**config.mk**
```make
export PLATFORM = ihp-sg13g2
export DESIGN_NAME = imem_sync
export DESIGN_NICKNAME = d
export VERILOG_FILES = /design/src/rtl/imem_pkg.sv /design/src/rtl/imem_boot_seq.sv /design/src/rtl/imem_sync.sv
export SDC_FILE = /design/constraint.sdc
export NUM_CORES = 2
export LEC_CHECK = 0
export BUFFER_PORTS_ARGS = -buffer_cell sg13g2_buf_2
export CAP_MARGIN = 20
export CELL_PAD_IN_SITES_DETAIL_PLACEMENT = 2
export CELL_PAD_IN_SITES_GLOBAL_PLACEMENT = 2
export CORE_MARGIN = 20
export CORE_UTILIZATION = 40
export DETAILED_ROUTE_END_ITERATION = 10
export HOLD_SLACK_MARGIN = 0.05
export PLACE_DENSITY_LB_ADDON = 0.05
export SLEW_MARGIN = 20
export SYNTH_ARGS = -nofsm -noshare
export SYNTH_HDL_FRONTEND = slang
export SYNTH_HIERARCHICAL = 1
export SYNTH_SLANG_ARGS = --single-unit
```
**constraint.sdc**
```tcl
create_clock -name clk -period 1.62 [get_ports clk]
set_input_delay 0.324 -clock clk [delete_from_list [all_inputs] [get_ports clk]]
set_output_delay 0.324 -clock clk [all_outputs]
set_load 0.1 [all_outputs]
```
**src/rtl/imem_pkg.sv**
```systemverilog
// Shared constants and PC decode helpers for the synchronous instruction memory.
// The boot image is consumed only in builds with IMEM_BOOT_IMAGE_EN defined.
package imem_pkg;

    localparam logic [0:0] ST_BOOT = 1'b0;
    localparam logic [0:0] ST_RUN  = 1'b1;

    localparam logic [31:0] NOP_WORD  = 32'h0000_0013;
    localparam logic [31:0] ZERO_WORD = 32'h0000_0000;

    localparam int BOOT_LEN = 7;

    // addi x1,x0,243; addi x2,x0,9; add; and; or; slt; sub
    localparam logic [31:0] BOOT_IMAGE [BOOT_LEN] = '{
        32'h0F30_0093,
        32'h0090_0113,
        32'h0020_8133,
        32'h0020_F1B3,
        32'h0020_E233,
        32'h0041_A333,
        32'h4062_03B3
    };

    function automatic logic pc_misaligned(input logic [63:0] pc);
        return pc[1:0] != 2'b00;
    endfunction

    function automatic logic pc_out_of_range(input logic [63:0] pc, input int unsigned idx_w);
        return (pc >> (idx_w + 2)) != 64'd0;
    endfunction

    function automatic logic pc_fault(input logic [63:0] pc, input int unsigned idx_w);
        return pc_misaligned(pc) || pc_out_of_range(pc, idx_w);
    endfunction

    function automatic logic [63:0] pc_to_index(input logic [63:0] pc);
        return pc >> 2;
    endfunction

    function automatic logic [31:0] boot_word(input int unsigned idx);
        logic [31:0] w;
        w = ZERO_WORD;
        for (int i = 0; i < BOOT_LEN; i++) begin
            if (idx == i) begin
                w = BOOT_IMAGE[i];
            end
        end
        return w;
    endfunction

endpackage

```
**src/rtl/imem_boot_seq.sv**
```systemverilog
// Boot sequencer: after reset, writes the boot image into every word, then releases to RUN.
// Instantiated only when IMEM_BOOT_IMAGE_EN is defined.
//
//   state   | meaning
//   ST_BOOT | writing word cnt_q of the image; fetches blocked, loads ignored
//   ST_RUN  | image complete; array under fetch/load control
module imem_boot_seq
    import imem_pkg::*;
#(
    parameter int DATA_W = 32,
    parameter int DEPTH  = 64,
    parameter int IDX_W  = $clog2(DEPTH)
) (
    input  logic              clk,
    input  logic              rst_n,
    output logic [0:0]        state,
    output logic              boot_we,
    output logic [IDX_W-1:0]  boot_idx,
    output logic [DATA_W-1:0] boot_data
);

    logic [0:0]       state_q, state_d;
    logic [IDX_W-1:0] cnt_q, cnt_d;

    always_comb begin
        state_d = state_q;
        cnt_d   = cnt_q;
        if (state_q == ST_BOOT) begin
            if (cnt_q == IDX_W'(DEPTH - 1)) begin
                state_d = ST_RUN;
                cnt_d   = '0;
            end else begin
                cnt_d = cnt_q + IDX_W'(1);
            end
        end
    end

    always_ff @(posedge clk) begin
        if (!rst_n) begin
            state_q <= ST_BOOT;
            cnt_q   <= '0;
        end else begin
            state_q <= state_d;
            cnt_q   <= cnt_d;
        end
    end

    assign state     = state_q;
    assign boot_we   = (state_q == ST_BOOT);
    assign boot_idx  = cnt_q;
    assign boot_data = DATA_W'(boot_word(32'(cnt_q)));

endmodule

```
**src/rtl/imem_sync.sv**
```systemverilog
// Synchronous instruction memory: registered fetch port with fault reporting and a load port.
// Define IMEM_BOOT_IMAGE_EN to fill the array with the boot image after every reset.
module imem_sync
    import imem_pkg::*;
#(
    parameter int DATA_W = 32,
    parameter int ADDR_W = 32,
    parameter int DEPTH  = 64
) (
    input  logic              clk,
    input  logic              rst_n,
    input  logic              fetch_req,
    input  logic [ADDR_W-1:0] fetch_pc,
    output logic              fetch_ready,
    input  logic              stall,
    output logic [DATA_W-1:0] rdata,
    output logic              rdata_valid,
    output logic              fault,
    input  logic              ld_we,
    input  logic [ADDR_W-1:0] ld_pc,
    input  logic [DATA_W-1:0] ld_data
);

    localparam int IDX_W = $clog2(DEPTH);

    if (((DEPTH & (DEPTH - 1)) != 0) || (DEPTH < 8)) begin : g_bad_depth
        $error("imem_sync: DEPTH must be a power of 2 and at least 8");
    end

    logic [DATA_W-1:0] mem_q [DEPTH];

    logic [DATA_W-1:0] rdata_q, rdata_d;
    logic              rdata_valid_q, rdata_valid_d;
    logic              fault_q, fault_d;

    logic [0:0]        state;
    logic              boot_we;
    logic [IDX_W-1:0]  boot_idx;
    logic [DATA_W-1:0] boot_data;

`ifdef IMEM_BOOT_IMAGE_EN
    imem_boot_seq #(
        .DATA_W (DATA_W),
        .DEPTH  (DEPTH),
        .IDX_W  (IDX_W)
    ) u_boot_seq (
        .clk       (clk),
        .rst_n     (rst_n),
        .state     (state),
        .boot_we   (boot_we),
        .boot_idx  (boot_idx),
        .boot_data (boot_data)
    );
`else
    assign state     = ST_RUN;
    assign boot_we   = 1'b0;
    assign boot_idx  = '0;
    assign boot_data = '0;
`endif

    logic             fetch_bad, ld_bad, accept;
    logic [IDX_W-1:0] fetch_idx, ld_idx;

    assign fetch_bad   = pc_fault(64'(fetch_pc), IDX_W);
    assign ld_bad      = pc_fault(64'(ld_pc), IDX_W);
    assign fetch_idx   = IDX_W'(pc_to_index(64'(fetch_pc)));
    assign ld_idx      = IDX_W'(pc_to_index(64'(ld_pc)));
    assign fetch_ready = !stall && (state == ST_RUN);
    assign accept      = fetch_req && fetch_ready;

    always_comb begin
        rdata_d       = rdata_q;
        rdata_valid_d = rdata_valid_q;
        fault_d       = fault_q;
        if (!stall) begin
            if (accept) begin
                rdata_valid_d = 1'b1;
                fault_d       = fetch_bad;
                if (fetch_bad) begin
                    rdata_d = '0;
                end else begin
                    rdata_d = mem_q[fetch_idx];
                end
            end else begin
                rdata_valid_d = 1'b0;
                fault_d       = 1'b0;
            end
        end
    end

    always_ff @(posedge clk) begin
        if (!rst_n) begin
            rdata_q       <= '0;
            rdata_valid_q <= 1'b0;
            fault_q       <= 1'b0;
        end else begin
            rdata_q       <= rdata_d;
            rdata_valid_q <= rdata_valid_d;
            fault_q       <= fault_d;
        end
    end

    logic              mem_we;
    logic [IDX_W-1:0]  mem_widx;
    logic [DATA_W-1:0] mem_wdata;

    always_comb begin
        mem_we    = 1'b0;
        mem_widx  = '0;
        mem_wdata = '0;
        if (boot_we) begin
            mem_we    = 1'b1;
            mem_widx  = boot_idx;
            mem_wdata = boot_data;
        end else if ((state == ST_RUN) && ld_we && !ld_bad) begin
            mem_we    = 1'b1;
            mem_widx  = ld_idx;
            mem_wdata = ld_data;
        end
    end

    // Array is never reset; the read above samples the pre-write contents (read-first).
    always_ff @(posedge clk) begin
        if (rst_n && mem_we) begin
            mem_q[mem_widx] <= mem_wdata;
        end
    end

    assign rdata       = rdata_q;
    assign rdata_valid = rdata_valid_q;
    assign fault       = fault_q;

endmodule
```
* Word-level counts from Yosys, hierarchy flattened
Memories as Yosys holds them, arrays and structs flattened. Index checks and enable logic that the tools add are counted.
Storage, ports and cells: bits in registers 34, bits in writable memories 2048, bits of input ports 101, output and inout bits 35, logic and storage cells 25, memories 1
Memory list:
- mem_q | words 64, width 32, read ports 1, clocked after Yosys merged registers in 0, write ports 1, RTL line imem_sync.sv:30 | logic [DATA_W-1:0] mem_q [DEPTH];
Cells by class: muxes and demuxes 8, bitwise operators 1, reduce and logical (&&, ||, !) cells 12
Operators with widths (count):
- 64-bit nonzero test | 2
- 32-bit two-way mux | 2
- 6-bit two-way mux | 1
- 1-bit two-way mux | 5
- 2-bit nonzero test | 2
- 1-bit logical AND | 3
- 1-bit logical NOT | 2
- 1-bit logical OR | 2
- 2-bit AND reduction | 1
- 1-bit inverter | 1

* Depth between registers and ports, before layout
depth in word-level cells 8, mapped depth 11

* Least setup slack after synthesis
Ideal clock, no wire load.
kind input -> register, start point input ld_pc[8], end point memory mem_q[32][17], setup time 0.118 ns, arrival time 1.375 ns, data required time 1.502 ns, path slack 0.127 ns, stages 10, path buffers 5, cells stage by stage nor4_2 nand4_1 nor2_2 buf_8 buf_16 buf_16 nand4_1 buf_4 buf_16 mux2_1
On the way: cells in the longest elaborated chain, start to end 8, elaborated cells on any way between the ends 10
RTL lines:
- from (decl) | RTL line imem_sync.sv:20 | input logic [ADDR_W-1:0] ld_pc,
- 64-bit nonzero test * | RTL line imem_pkg.sv:29 | return (pc >> (idx_w + 2)) != 64'd0;
- 1-bit logical OR * | RTL line imem_pkg.sv:33 | return pc_misaligned(pc) || pc_out_of_range(pc, idx_w);
- 1-bit logical NOT * | RTL line imem_sync.sv:115 | end else if ((state == ST_RUN) && ld_we && !ld_bad) begin
- 1-bit logical AND * | RTL line imem_sync.sv:115
- 1-bit two-way mux | RTL line imem_sync.sv:115
- 1-bit logical AND | RTL line imem_sync.sv:124 | if (rst_n && mem_we) begin
- 1-bit two-way mux | RTL line imem_sync.sv:124
- 1-bit two-way mux (implied by the code) | RTL line imem_sync.sv:125 | mem_q[mem_widx] <= mem_wdata;
- to (decl) | RTL line imem_sync.sv:30
Mark *: on every way between the ends. The rest lies on a longest branch, timed or not.

* Final worst setup path
start point input fetch_pc[5], end point register rdata_q[7], in the netlist rdata[7]
On the way: cells in the longest elaborated chain, start to end 2
RTL lines:
- from (decl) | RTL line imem_sync.sv:13 | input logic [ADDR_W-1:0] fetch_pc,
- memory 64 x 32 bit
- 32-bit two-way mux | RTL line imem_sync.sv:79 | if (fetch_bad) begin
- to (signal assigned) | RTL line imem_sync.sv:97 | rdata_q <= rdata_d;
- to (decl) | RTL line imem_sync.sv:32 | logic [DATA_W-1:0] rdata_q, rdata_d;
No other way between the ends. A chain may end at the register's enable or synchronous reset.

==> impl_metrics.csv <==
group,metric,value,unit
sta,setup_tns,-0.2453,ns
min_path,min_path_cells,4,
detailed_routing,via_per_inst,6.168,
setup_path,cp.required,1.93,ns
floorplanning,die_h,718.2,µm
sta,hold_ws,0.2480,ns
synth,synth-seq-cells,2082,
clock_network,cts-root-buf,"buf_16",
setup_path,crit_fanout,8,
placement,dp_hpwl,404700,µm
placement,port_buffers,135,
sta,rsz0062_at_grt,"no",
setup_path,r2r_slack,0.14,ns
sta,period_minus_slack,1.688,ns
clock_network,clkTransAtPathRegs,0.02,ns
setup_path,cp_common_cell,"buf_2",
setup_path,r2r_end,"rdata[11]$_SDFFE_PN0P_",
setup_path,startpoint_type,"input port",
sta,fin_skew,0.01334,ns
setup_path,path_cells,"buf_2 > buf_1 > and2_1 > buf_8 > buf_2 > buf_4 > a22oi_1 > nand3_1 > nand4_1 > o21ai_1",
global_route,antenna_found_initial,9,
sta,fin_crit_sh,104.2,%
placement,gp_congestion,0.4737,
detailed_routing,wl_metal4,6282,µm
run,drv_cap,0,
placement,placed_area,212800,µm²
layout,final_net_count,10160,
power_and_ir_drop,power.density,536.8,nW/µm²
sta,drv_fanout,3,
global_route,grt_pass1_wl,701000,µm
detailed_routing,postRouteAntennaNets,0,
layout,layout_common_cells,"mux2_1 (2162), tiehi (2082), dfrbpq_1 (2080)",
synth,synthDistinctLibCells,36,
power_and_ir_drop,peakVddDrop,25.91,mV
layout,fin_area,229200,µm²
clock_network,htreeDepth,6,
setup_path,reg2reg_from,"mem_q[5][11]$_DFFE_PP_",
clock_network,cts.sinks,2082,
synth,yosysTopAreaCell,"dfrbpq_1",
floorplanning,design.core.area,456000,µm²
setup_path,arrival,1.99,ns
sta,fin_ws,-0.06809,ns
sta,worstMarginPinSlew,0.5877,ns
synth,yosysTopAreaCellShare,55.43,%
setup_path,reg2reg_depth,8,
clock_network,clk_path_buf_depth,4,
synth,synth_cells,6549,
run_status,violations,"max-fanout violations, negative setup slack",
setup_path,critPathLaunch,"fetch_pc[5]",
synth,synth_area,184000,µm²
detailed_routing,drc_errors,0,
power_and_ir_drop,p_leak,15900,nW
min_path,hold_path_end,"mem_q[35][14]$_DFFE_PP_",
placement,place_ws,-0.9983,ns
sta,final-setup-viol-count,13,
global_route,grt.total_usage,12.56,%
floorplanning,taps,0,
detailed_routing,num_vias,62150,
layout,area_growth,24.60,%
sta,final-hold-violation-count,0,
detailed_routing,drt_wl_total,515900,µm
global_route,grt-ovfl-total,0,
clock_network,cts_buffers,342,
synth,yosysSeqAreaShare,55.43,%
sta,final_max_slew_viol_count,0,
detailed_routing,metal3_wirelength,240400,µm
setup_path,slowest_stage,"nand4_1",
run_status,status,"complete, but fails checks",
synth,synth_area_leaders,"dfrbpq_1 (55%), mux2_1 (21%), mux4_1 (9.5%)",
layout,post_route_cells_drive_above_1_share,16.87,%
detailed_routing,metal2_length,269200,µm
floorplanning,rows,178,
detailed_routing,wl_per_cell,51.20,µm
power_and_ir_drop,power.total,123.1,mW
synth,synth_ff_type,"dfrbpq_1",
global_route,grt_pass1_vias,69810,
clock_network,clock_latency,0.46,ns
placement,placed_cells,9707,
layout,fin_util,50.27,%
detailed_routing,drtPass1Iterations,5,
min_path,hold_path.class,"in2reg",
min_path,min_from,"ld_data[14]",
floorplanning,fp.dieW,718.2,µm
synth,ys_warn_count,3,
layout,finalNonFillerCells,10080,
sta,fmax,592.4,MHz
floorplanning,start_util,40.35,%
floorplanning,pin_count,136,
setup_path,path_class,"in2reg",
floorplanning,design.die.area,515800,µm²
clock_network,cts_tree,"built",
layout,final_common_cell,"mux2_1",
detailed_routing,drtIter0Drc,2998,
setup_path,endpoint_kind,"flip-flop",
global_route,grt_max_degree,17,
setup_path,slowest_delay,0.25,ns
sta,maxSlewHeadroom,76.56,%
synth,synth_area_per_cell,28.10,µm²
## synth_stat cells, drive strengths merged, types with 4 or more instances
| library cell | number |
|---|---|
| mux2 | 2162 |
| dfrbpq | 2082 |
| buf | 792 |
| mux4 | 457 |
| nand2 | 165 |
| a22oi | 115 |
| nand3 | 111 |
| o21ai | 98 |
| nor2 | 90 |
| nand2b | 88 |
| nand4 | 88 |
| a21oi | 58 |
| and2 | 57 |
| a221oi | 40 |
| nor3 | 35 |
| nor4 | 31 |
| inv | 27 |
| nor2b | 22 |
| a21o | 11 |
| or2 | 6 |
| nand3b | 4 |
## report_power, final
part	internal, mW	switching [mW]	total (mW)
Clock	32.2	16.9	49.1
Sequential	69.7	0.000819	69.7
Combinational	2.07	2.25	4.33
## cell families after synthesis
kind of cell | after synthesis | synth area share (%)
buffers and inverters | 819 | 8.520
and+or+nand+nor | 706 | 3.418
AOI/OAI and AO/OA | 322 | 1.839
DFF | 2082 | 55.43
muxes | 2619 | 30.78
other | 1 | 0.003945
## worst max-delay path by stage
stage | end | depth (start not counted)
finish | rdata[7]$_SDFFE_PN0P_ | 10
global route | rdata[7]$_SDFFE_PN0P_ | 10
CTS | rdata[4]$_SDFFE_PN0P_ | 13
detailed placement | rdata[4]$_SDFFE_PN0P_ | 13
global placement | rdata[16]$_SDFFE_PN0P_ | 13
floorplan | mem_q[32][17]$_DFFE_PP_ | 10
## timing repair
item	4_1_cts	5_1_grt
setup buffers	0	4
hold endpoints to repair	5	2
gates resized for setup	14	7
hold buffers	3	1
setup endpoints to repair	12	50
pin swaps	2	7
## area by class of cell
cell class                      count  area (µm²)
Clock buffer                      358       16240
Multi-Input combinational cell   3647       66330
Sequential cell                  2082      102000
Inverter                           27       161.5
Fill cell                       25390      226800
Timing Repair Buffer             1877       29400
Antenna cell                        3       16.33
Tie cell                         2082       15110
## sequential cells by signal, summed over array words and instances, names as in the netlist
register     count
mem_q         2048
rdata           32
fault            1
rdata_valid      1
## metal layers
metal   share of wire, %  global-route usage [%]  vias to the layer above
Metal3                47                   21.42                      632
Metal1                 -                       -                    31230
Metal2                52                   29.27                    30280
Metal4               1.2                  0.2104                        9
Metal5            0.0074                       0                        -
## worst max-delay path: cells and delay by family
family / cells / cell delay (ns)
buf+inv: 5 / 0.81
simple gates: 3 / 0.55
compound gates: 2 / 0.28
No activity file was read; power rests on OpenSTA's default activity.
